$ cat src/rtl/fetch_pkg.sv
// Shared constants, state encoding and instruction-word field helpers for the fetch stage.
package fetch_pkg;

    localparam int PC_W   = 8;
    localparam int OP_W   = 7;
    localparam int LIT_W  = 8;
    localparam int INSN_W = OP_W + LIT_W;

    localparam logic [OP_W-1:0] HALT_OPCODE = {OP_W{1'b1}};

    typedef enum logic [1:0] {
        ST_IDLE = 2'd0,
        ST_REQ  = 2'd1,
        ST_HOLD = 2'd2,
        ST_HALT = 2'd3
    } fetch_state_e;

    // Opcode occupies the high bits of the word, literal the low bits.
    function automatic logic [OP_W-1:0] insn_opcode(input logic [INSN_W-1:0] word);
        return word[INSN_W-1:LIT_W];
    endfunction

    function automatic logic [LIT_W-1:0] insn_literal(input logic [INSN_W-1:0] word);
        return word[LIT_W-1:0];
    endfunction

endpackage

$ cat src/rtl/insn_fetch_pc.sv
// Program counter register: synchronous clear-to-zero and increment, wrapping modulo 2^PC_W.
module insn_fetch_pc
    import fetch_pkg::*;
(
    input  logic            clk,
    input  logic            rst_n,
    input  logic            clr,
    input  logic            inc,
    output logic [PC_W-1:0] pc
);

    logic [PC_W-1:0] pc_q, pc_d;

    always_comb begin
        pc_d = pc_q;
        if (clr) begin
            pc_d = '0;
        end else if (inc) begin
            pc_d = pc_q + PC_W'(1);
        end
    end

    always_ff @(posedge clk or negedge rst_n) begin
        if (!rst_n) begin
            pc_q <= '0;
        end else begin
            pc_q <= pc_d;
        end
    end

    assign pc = pc_q;

endmodule

$ cat src/rtl/insn_fetch.sv
// Instruction fetch stage: PC, req/ack instruction-memory read, valid/ready opcode+literal output.
// Optional FETCH_HALT_EN: an all-ones opcode stops fetching until the next start pulse.
module insn_fetch
    import fetch_pkg::*;
(
    input  logic              clk,
    input  logic              rst_n,
    input  logic              start,
    output logic              imem_req,
    output logic [PC_W-1:0]   imem_addr,
    input  logic              imem_ack,
    input  logic [INSN_W-1:0] imem_data,
    output logic              insn_valid,
    input  logic              insn_ready,
    output logic [OP_W-1:0]   opcode,
    output logic [LIT_W-1:0]  literal,
    output logic [PC_W-1:0]   pc,
    output logic              halted
);

    fetch_state_e     state_q, state_d;
    logic [OP_W-1:0]  opcode_q, opcode_d;
    logic [LIT_W-1:0] literal_q, literal_d;
    logic             pc_clr, pc_inc;
    logic             is_halt;
    logic [PC_W-1:0]  pc_w;

`ifdef FETCH_HALT_EN
    assign is_halt = (insn_opcode(imem_data) == HALT_OPCODE);
`else
    assign is_halt = 1'b0;
`endif

    always_comb begin
        state_d   = state_q;
        opcode_d  = opcode_q;
        literal_d = literal_q;
        pc_clr    = 1'b0;
        pc_inc    = 1'b0;
        case (state_q)
            ST_IDLE: begin
                if (start) state_d = ST_REQ;
            end
            ST_REQ: begin
                if (imem_ack) begin
                    // A HALT word is swallowed: no presentation and no PC advance.
                    if (is_halt) begin
                        state_d = ST_HALT;
                    end else begin
                        opcode_d  = insn_opcode(imem_data);
                        literal_d = insn_literal(imem_data);
                        pc_inc    = 1'b1;
                        state_d   = ST_HOLD;
                    end
                end
            end
            ST_HOLD: begin
                if (insn_ready) state_d = ST_REQ;
            end
`ifdef FETCH_HALT_EN
            ST_HALT: begin
                if (start) begin
                    pc_clr  = 1'b1;
                    state_d = ST_REQ;
                end
            end
`endif
            default: state_d = ST_IDLE;
        endcase
    end

    always_ff @(posedge clk or negedge rst_n) begin
        if (!rst_n) begin
            state_q   <= ST_IDLE;
            opcode_q  <= '0;
            literal_q <= '0;
        end else begin
            state_q   <= state_d;
            opcode_q  <= opcode_d;
            literal_q <= literal_d;
        end
    end

    insn_fetch_pc u_pc (
        .clk   (clk),
        .rst_n (rst_n),
        .clr   (pc_clr),
        .inc   (pc_inc),
        .pc    (pc_w)
    );

    // Handshake outputs are pure decodes of the state register.
    assign imem_req   = (state_q == ST_REQ);
    assign imem_addr  = pc_w;
    assign pc         = pc_w;
    assign insn_valid = (state_q == ST_HOLD);
    assign opcode     = opcode_q;
    assign literal    = literal_q;

`ifdef FETCH_HALT_EN
    assign halted = (state_q == ST_HALT);
`else
    assign halted = 1'b0;
`endif

endmodule

$ cat config.mk
export PLATFORM = asap7
export DESIGN_NAME = insn_fetch
export DESIGN_NICKNAME = d
export VERILOG_FILES = /design/src/rtl/fetch_pkg.sv /design/src/rtl/insn_fetch_pc.sv /design/src/rtl/insn_fetch.sv
export SDC_FILE = /design/constraint.sdc
export NUM_CORES = 1
export LEC_CHECK = 0
export BUFFER_PORTS_ARGS = -buffer_cell BUFx2_ASAP7_75t_R
export CAP_MARGIN = 20
export CORE_MARGIN = 2
export CORE_UTILIZATION = 34
export CORNER = TC
export CTS_CLUSTER_SIZE = 28
export DETAILED_ROUTE_END_ITERATION = 8
export PLACE_DENSITY = 0.68
export SLEW_MARGIN = 0
export SYNTH_ARGS = -nofsm -noshare
export SYNTH_HDL_FRONTEND = slang
export SYNTH_SLANG_ARGS = --single-unit
$ cat constraint.sdc
# times in ps, capacitances in fF
create_clock -name clk -period 460 [get_ports clk]
set_input_delay 46 -clock clk [delete_from_list [all_inputs] [get_ports clk]]
set_output_delay 46 -clock clk [all_outputs]
set_load 1 [all_outputs]
==> results of run 1 <==
-- power groups by stage --
| stage | Sequential (mW) | Clock [mW] | Combinational [mW] |
|---|---|---|---|
| final | 0.132 | 0.0356 | 0.156 |
| after global routing | 0.135 | 0.0376 | 0.168 |
| after CTS | 0.132 | 0.0360 | 0.161 |
| after detailed placement | 0.135 | 0 | 0.160 |
| after global placement | 0.134 | 0 | 0.159 |
| after floorplan | 0.124 | 0 | 0.126 |
-- state kept, by name, summed over array words and instances, names as in the netlist --
name     flops
u_pc.pc      8
opcode       7
state_q      2
literal      8
-- per-stage QoR --
stage,hold WS (ps),instances,setup slack (ps)
global route,2.55,241,135
global placement,66.9,237,188
finish,1.16,241,147
floorplan,24.8,149,248
detailed placement,67.1,237,186
CTS,4.58,241,144
-- worst register-to-register path, stage delays in order (launching register included) --
cell	delay, ps
DFFASRHQNx1	122
INVx2	38
OR3x2	66
XNOR2x2	39
-- area by class of cell --
type | instances | area (sq um)
sequential | 25 | 9.48
fill | 286 | 27.3
timing repair buffer | 52 | 3.79
clock buffer | 4 | 0.423
inverter | 27 | 1.24
tap | 52 | 1.52
tie | 26 | 1.14
multi-input combinational | 55 | 5.96
-- layout by cell type, fill, tap and decap left out, types with 2 or more instances in the layout --
cell type    count
XNOR2x1          3
AO21x1          15
OR5x1            4
INVx1           24
TIEHIx1         25
INVx2            2
XNOR2x2          5
AND4x1          16
BUFx2           55
OR2x2            2
DFFASRHQNx1     25
AND2x2           2
-- worst max path at each step --
stage	start	to	slack [ps]	cells after the start
floorplan	u_pc.pc[1]	u_pc.pc[6]	248	3
global placement	state_q[1]	u_pc.pc[0]	188	3
detailed placement	state_q[1]	u_pc.pc[0]	186	3
CTS	state_q[1]	insn_valid	144	3
global route	state_q[1]	insn_valid	135	3
finish	state_q[1]	insn_valid	147	3
-- kinds of logic (layout without fill, tap and decap cells) --
logic type	Yosys count	in the layout	synth area share [%]
compound gates	17	17	8.59
xor+xnor	8	8	7.31
buf+inv	43	83	14.5
flops	25	25	52.2
other cells	2	26	0.482
simple gates	30	30	16.9
-- layer usage --
layer | track usage (%) | wire length (microns) | vias to the layer above
M1 | - | - | 501
M5 | 1.18 | 22 | 0
M2 | 8.02 | 144 | 702
M4 | 3.22 | 64 | 24
M7 | 0 | 0 | -
M6 | 0 | 0 | 0
M3 | 7.23 | 182 | 102
==> results by group, run 1 <==
STA
  • Unrepaired setup endpoints after global routing: no
  • Crit path time final: 313 ps
  • Fin Setup TNS: 0 ps
  • Tcrit/Tclk final: 67.9%
  • Final setup vio count: 0
  • Least-Margin Pin Slew: 143 ps
  • Slew HR: 55.5%
  • Max Clock Skew: 4.62 ps
  • Fmax: 3.20 GHz
  • Fin. max-slew vios: 0
  • Hold Vio Cnt, Final: 0

CTS
  • Clock transition at path regs: 43 ps
  • CTS tree: built
  • Clock latency on the worst-skew pair: 50 ps
  • CTS sink cnt: 25
  • CTS root buf: BUFx2
  • H-tree lvl count: 1
  • Setup Fix Bufs, Post-CTS: 0
  • Max clock buf depth: 2
  • Hold Buf Count CTS: 0
  • Number of CTS-inserted buffers: 3
  • CTS resizes: 0

Die
  • Core area: 50.8 sq um
  • Num rows: 26
  • Starting Density: 35.7%
  • Die X: 11.3 microns
  • Die height: 11.3 microns
  • Die area: 128 sq um
  • # IOs: 54

Worst setup path
  • CP endpoint kind: output port
  • Critical-path cell list: INVx2 -> AND2x2 -> BUFx2
  • CP Data Required Time: 414 ps
  • Crit path kind: register to output port
  • Setup crit start kind: register
  • Reg2reg end: u_pc.pc[0]
  • CP bufs+invs: 2
  • Reg-to-Reg Start: state_q[1]
  • CP delay by family, top: flip-flops
  • CP Max Fanout: 19
  • Worst stage delay on the critical path: 122 ps
  • Critical Path Slowest Stage Cell: DFFASRHQNx1
  • Worst Path Arrival: 267 ps
  • FF-to-FF path depth: 3
  • Flop-to-flop setup slack: 181 ps

Logic synthesis
  • Post-synth top area share: 52.2%
  • Gate Count Post-Synth: 125
  • Mean Syn Cell Area: 0.145 sq um
  • Warnings, synthesis: 1
  • #FFs+latches synth: 25
  • Async set-reset flop share out of synthesis: 100%
  • Top post-synthesis cells by area: DFFASRHQNx1, AND4x1, AO21x1
  • Top cells by count, synth: DFFASRHQNx1, INVx1, AND4x1, AO21x1, BUFx2
  • Largest area contributor in the netlist: DFFASRHQNx1
  • Most instantiated library cell after synthesis: DFFASRHQNx1
  • Top FF cell, synth: DFFASRHQNx1
  • Seq/Total Area, Yosys: 52.2%
  • Mapped cell area: 18.2 sq um
  • Distinct cell type count after synthesis: 25

Route
  • Vias: 1329
  • Post-route ant nets: 0
  • Routed WL: 413 microns
  • Initial drt markers: 27
  • DR vias/cell: 5.51
  • Avg WL per Cell: 1.71 microns
  • DRC viols: 0
  • First-pass DRT Iterations: 2

Cells and area
  • Share of layout cells above drive strength 1: 37.6%
  • Core Util, Final: 46.4%
  • P&R area growth vs syn: 29.7%
  • Antenna Cells: 0
  • Post-route cell area: 23.5 sq um
  • Nets@finish: 210

Power
  • Switching part of the total power: 36.5%
  • Post-layout power: 0.324 mW
  • Combinational share of power: 48.2%
  • Internal: 0.206 mW
  • P_leak: 14.0 nW
  • VDD IR max: 2.48 mV
  • Pwr/cell area: 13800 mW/mm^2
  • Clk pwr share: 11.0%
  • NetSw: 0.118 mW
  • Flop pwr share: 40.8%

Status
  • Status: finished, final reports clean

Placed design
  • Area after DPL: 23.1 sq um
  • Dpl hpwl: 336 microns
  • Gpl congestion: 0.537
  • I/O Buffers: 52

GRT
  • Global Route Usage Sum: 3.98%
  • Largest net degree at the start of global routing: 26
  • Remaining Overflow, GRT: 0
  • First-pass GRT wire length: 638 microns
  • Vias in the first global route: 1229

Run
  • MaxCap Viol Count: 0

Min path
  • HP Class: input port to async pin
(Power assumes the default switching activity.)
==> run 2, diff against run 1 <==
- clock period: 460 -> 300 ps (I/O delays scaled with it)
==> results by group, run 2 (same netlist as run 1, synthesis figures left out) <==
Route
  • Routed WL: 415 microns (+0.48%)
  • Avg WL per Cell: 1.69 microns (-1.2%)
  • First-pass DRT Iterations: 2 (unchanged)
  • Post-route ant nets: 0 (unchanged)
  • Initial drt markers: 38 (+41%)
  • Vias: 1318 (-0.83%)
  • DR vias/cell: 5.38 (-2.4%)
  • DRC viols: 0 (unchanged)

Die
  • Die height: 11.3 microns (unchanged)
  • Num rows: 26 (unchanged)
  • # IOs: 54 (unchanged)
  • Core area: 50.8 sq um (unchanged)
  • Starting Density: 35.7% (unchanged)
  • Die X: 11.3 microns (unchanged)
  • Die area: 128 sq um (unchanged)

STA
  • Hold WS: 0.485 ps (-0.677 ps)
  • Unrepaired setup endpoints after global routing: no
  • Crit path time final: 282 ps
  • Fmax: 3.55 GHz
  • Fin. max-slew vios: 0 (unchanged)
  • Max Clock Skew: 6.55 ps (+1.93 ps)
  • Tcrit/Tclk final: 93.8%
  • Slew HR: 65.2% (+9.8 points)
  • Hold Vio Cnt, Final: 0 (unchanged)
  • Fin Setup TNS: 0 ps (unchanged)
  • Final setup vio count: 0 (unchanged)
  • Least-Margin Pin Slew: 111 ps (-31.2 ps)

Worst setup path
  • CP endpoint kind: output port
  • Critical Path Slowest Stage Cell: DFFASRHQNx1
  • Worst Path Arrival: 252 ps (-15 ps)
  • Reg2reg end: u_pc.pc[1]
  • Flop-to-flop setup slack: 73 ps (-108 ps)
  • CP delay by family, top: flip-flops
  • Critical-path cell list: INVx2 -> AND2x2 -> BUFx2
  • FF-to-FF path depth: 3 (unchanged)
  • CP Max Fanout: 19 (unchanged)
  • Setup crit start kind: register
  • CP Data Required Time: 270 ps (-144 ps)
  • Worst stage delay on the critical path: 94 ps (-29 ps)
  • Crit path kind: register to output port
  • CP bufs+invs: 2 (unchanged)
  • Reg-to-Reg Start: state_q[0]

Cells and area
  • Most common cell after layout, fill and taps aside: BUFx2
  • Commonest non-fill, non-tap cells in the layout: BUFx2, DFFASRHQNx1, TIEHIx1
  • Fin cells: 245 (+1.7%)
  • P&R area growth vs syn: 30.8%
  • Antenna Cells: 0 (unchanged)
  • Share of layout cells above drive strength 1: 38.9% (+1.3 points)
  • Nets@finish: 214 (+1.9%)
  • FILL cells: 276 (-3.5%)

CTS
  • CTS root buf: BUFx2
  • Max clock buf depth: 2 (unchanged)
  • H-tree lvl count: 1 (unchanged)
  • CTS resizes: 0 (unchanged)
  • Clock latency on the worst-skew pair: 52 ps (+2 ps)
  • CTS sink cnt: 25 (unchanged)
  • CTS tree: built
  • Number of CTS-inserted buffers: 3 (unchanged)
  • Clock transition at path regs: 47 ps (+4 ps)

Min path
  • HP Class: input port to async pin

Placed design
  • Gpl congestion: 0.522 (-2.8%)
  • I/O Buffers: 52 (unchanged)
  • Placed insts: 238 (+0.42%)
  • Dpl hpwl: 332 microns (-1.0%)

Power
  • VDD IR max: 3.56 mV (+43%)
  • Pwr/cell area: 20600 mW/mm^2 (+50%)
  • P_leak: 14.1 nW (+0.96%)

GRT
  • Remaining Overflow, GRT: 0 (unchanged)
  • First-pass GRT wire length: 638 microns (unchanged)
  • Global Route Usage Sum: 3.96% (-0.018 points)
  • Vias in the first global route: 1247 (+1.5%)
  • Largest net degree at the start of global routing: 26 (unchanged)

Run
  • MaxCap Viol Count: 0 (unchanged)

Status
  • Status: finished, final reports clean
-- run 2: cell types whose count changed in the layout (fill, tap and decap cells not counted), sizes merged --
cell  change
INV       +1
BUF       +3
-- run 2: layer usage --
metal / wire length, microns / track usage [%] / up-vias
M7: 0 / 0 / -
M6: 0 / 0 / 0
M5: 27 / 1.67 / 0
M4: 64 / 3.03 / 27
M3: 170 / 6.94 / 91
M2: 152 / 8.00 / 692
M1: - / - / 508
-- run 2: through the flow --
stage	area, sq um	setup WS (ps)	utilization [%]	total power, mW
CTS	23.7	18.0	46.6	0.498
detailed placement	23.2	82.3	45.7	0.455
global placement	23.2	84.4	45.7	0.453
floorplan	19.2	87.7	-	0.383
global route	23.7	9.27	46.7	0.515
finish	23.7	18.5	46.7	0.489
-- run 2: timing repair --
| item | in CTS | in global routing |
|---|---|---|
| endpoints found under the hold margin | 27 | 1 |
| setup buffers | 0 | 0 |
| hold buffers | 2 | 1 |
-- run 2: final cells by class --
type | count | area [sq um] | share of cell area, %
Sequential cell | 25 | 9.48 | 39.9
Multi-Input combinational cell | 55 | 5.96 | 25.1
Timing Repair Buffer | 56 | 4.10 | 17.3
Tap cell | 52 | 1.52 | 6.39
Inverter | 27 | 1.24 | 5.22
Tie cell | 26 | 1.14 | 4.79
Clock buffer | 3 | 0.219 | 0.921
Clock inverter | 1 | 0.0875 | 0.369
-- run 2: report_power, final --
group          internal (mW)  switching (mW)  total [mW]
Sequential             0.167          0.0267       0.193
Combinational          0.127           0.125       0.252
Clock                 0.0121          0.0317      0.0438
Total                  0.306           0.183       0.489
-- run 2: how the worst max path moves through the flow --
stage | start | end | slack (ps) | depth (start not counted)
CTS | state_q[0] | imem_req | 18 | 3
finish | state_q[0] | imem_req | 18 | 3
detailed placement | u_pc.pc[1] | u_pc.pc[7] | 82 | 3
global route | state_q[0] | imem_req | 9 | 3
global placement | u_pc.pc[1] | u_pc.pc[6] | 84 | 3
floorplan | u_pc.pc[1] | u_pc.pc[6] | 88 | 3
==> run 3, diff against run 2 <==
==> constraint.sdc (replaced) <==
# times in ps, capacitances in fF
create_clock -name clk -period 300 [get_ports clk]
set_input_delay 15 -clock clk [delete_from_list [all_inputs] [get_ports clk]]
set_output_delay 15 -clock clk [all_outputs]
set_load 1 [all_outputs]
==> results by group, run 3 (same netlist as run 1, synthesis figures left out) <==
Worst setup path
  • CP endpoint kind: output port
  • Reg-to-Reg Start: u_pc.pc[1]
  • Setup crit start kind: register
  • Crit path kind: register to output port
  • Critical Path Slowest Stage Cell: DFFASRHQNx1
  • CP Data Required Time: 285 ps (+15 ps)
  • Reg2reg end: u_pc.pc[7]
  • FF-to-FF path depth: 3 (unchanged)
  • Flop-to-flop setup slack: 79 ps (+6 ps)
  • Worst stage delay on the critical path: 92 ps (about the same)
  • CP Max Fanout: 19 (unchanged)
  • Critical-path cell list: INVx2 -> AND2x2 -> BUFx2
  • Worst Path Arrival: 246 ps (-6 ps)

Cells and area
  • Commonest non-fill, non-tap cells in the layout: BUFx2, DFFASRHQNx1, TIEHIx1
  • P&R area growth vs syn: 37.8%
  • Antenna Cells: 0 (unchanged)
  • Share of layout cells above drive strength 1: 43.5% (+4.7 points)
  • FILL cells: 290 (+5.1%)
  • Fin cells: 261 (+6.5%)
  • Nets@finish: 230 (+7.5%)
  • Most common cell after layout, fill and taps aside: BUFx2

Placed design
  • Gpl congestion: 0.522 (about the same)
  • I/O Buffers: 52 (unchanged)
  • Placed insts: 238 (unchanged)
  • Dpl hpwl: 325 microns (-2.4%)

CTS
  • Clock transition at path regs: 42 ps (-6 ps)
  • H-tree lvl count: 1 (unchanged)
  • Hold Buf Count CTS: 19 (+17)
  • Max clock buf depth: 2 (unchanged)
  • CTS resizes: 0 (unchanged)
  • Setup Fix Bufs, Post-CTS: 0 (unchanged)
  • CTS sink cnt: 25 (unchanged)
  • Clock latency on the worst-skew pair: 49 ps (-3 ps)
  • Number of CTS-inserted buffers: 3 (unchanged)
  • CTS tree: built
  • CTS root buf: BUFx2

Die
  • Die height: 11.3 microns (unchanged)
  • Starting Density: 35.7% (unchanged)
  • Num rows: 26 (unchanged)
  • Core area: 50.8 sq um (unchanged)
  • # IOs: 54 (unchanged)
  • Die X: 11.3 microns (unchanged)
  • Die area: 128 sq um (unchanged)

Power
  • Switching part of the total power: 36.2% (-1.3 points)
  • P_leak: 15.4 nW (+9.2%)
  • Combinational share of power: 50.8% (-0.7 points)
  • Flop pwr share: 38.5% (-1.0 points)
  • NetSw: 0.182 mW (-0.78%)
  • VDD IR max: 4.41 mV (+24%)
  • Pwr/cell area: 20100 mW/mm^2 (-2.5%)
  • Internal: 0.321 mW (+4.9%)
  • Post-layout power: 0.503 mW (+2.8%)
  • Clk pwr share: 10.7% (+1.7 points)

GRT
  • First-pass GRT wire length: 681 microns (+6.7%)
  • Vias in the first global route: 1328 (+6.5%)
  • Largest net degree at the start of global routing: 26 (unchanged)
  • Global Route Usage Sum: 4.14% (+0.18 points)
  • Remaining Overflow, GRT: 0 (unchanged)

Route
  • Routed WL: 426 microns (+2.7%)
  • Vias: 1353 (+2.7%)
  • First-pass DRT Iterations: 2 (unchanged)
  • DRC viols: 0 (unchanged)
  • Avg WL per Cell: 1.63 microns (-3.6%)
  • Initial drt markers: 10 (-74%)
  • Post-route ant nets: 0 (unchanged)
  • DR vias/cell: 5.18 (-3.6%)

STA
  • Crit path time final: 261 ps (-20.8 ps)
  • Fin Setup TNS: 0 ps (unchanged)
  • Final setup vio count: 0 (unchanged)
  • Max Clock Skew: 4.49 ps (-2.06 ps)
  • Unrepaired setup endpoints after global routing: no
  • Tcrit/Tclk final: 86.9% (-6.9 points)
  • Hold Vio Cnt, Final: 0 (unchanged)
  • Fmax: 3.84 GHz (+8.0%)
  • Least-Margin Pin Slew: 112 ps (+0.904 ps)
  • Fin. max-slew vios: 0 (unchanged)
  • Slew HR: 64.9% (-0.28 points)

Run
  • MaxCap Viol Count: 0 (unchanged)

Min path
  • HP Class: input port to async pin

Status
  • Status: finished, final reports clean
[run 3: worst max-delay path by stage]
stage                           from         end  slack [ps]  cells past startpoint
after floorplan           u_pc.pc[1]  u_pc.pc[6]          88                      3
after global placement    u_pc.pc[1]  u_pc.pc[6]          84                      3
after detailed placement  u_pc.pc[1]  u_pc.pc[7]          82                      3
after CTS                 state_q[0]    imem_req          38                      3
after global routing      state_q[0]    imem_req          30                      3
final                     state_q[0]    imem_req          39                      3
[run 3: power groups by stage]
stage | sequential [mW] | combinational [mW] | clock (mW)
floorplan | 0.190 | 0.194 | 0
global placement | 0.197 | 0.256 | 0
detailed placement | 0.198 | 0.256 | 0
CTS | 0.194 | 0.261 | 0.0551
global route | 0.197 | 0.274 | 0.0563
finish | 0.194 | 0.255 | 0.0536
[run 3: final cells by class]
cell class	count	area [sq um]	area share (%)
inverters	27	1.24	4.95
flip-flops and latches	25	9.48	37.9
well taps	52	1.52	6.06
tie cells	26	1.14	4.55
clock buffers	4	0.423	1.69
multi-input cells	55	5.96	23.8
repair buffers	72	5.26	21.0
[run 3: metrics by stage]
step	area, sq um	hold WS [ps]	setup slack (ps)	utilization, %
floorplan	19.2	-6.16	87.7	-
global placement	23.2	36.9	83.8	45.7
detailed placement	23.2	36.9	81.7	45.7
CTS	25.0	0.987	38.0	49.3
global route	25.0	0.670	30.1	49.3
finish	25.0	1.67	39.3	49.3
[run 3: worst max-delay path: cells and delay by family (launching register included)]
| family | cells | cell delay (ps) |
|---|---|---|
| flops | 1 | 92 |
| buf+inv | 2 | 69 |
| simple gates | 1 | 34 |
[run 3: layer usage]
layer  GRT usage [%]  wire, microns
M2              8.21            155
M3              7.74            186
M4              3.28             59
M5              1.15             24
M6                 0              0
M7                 0              0
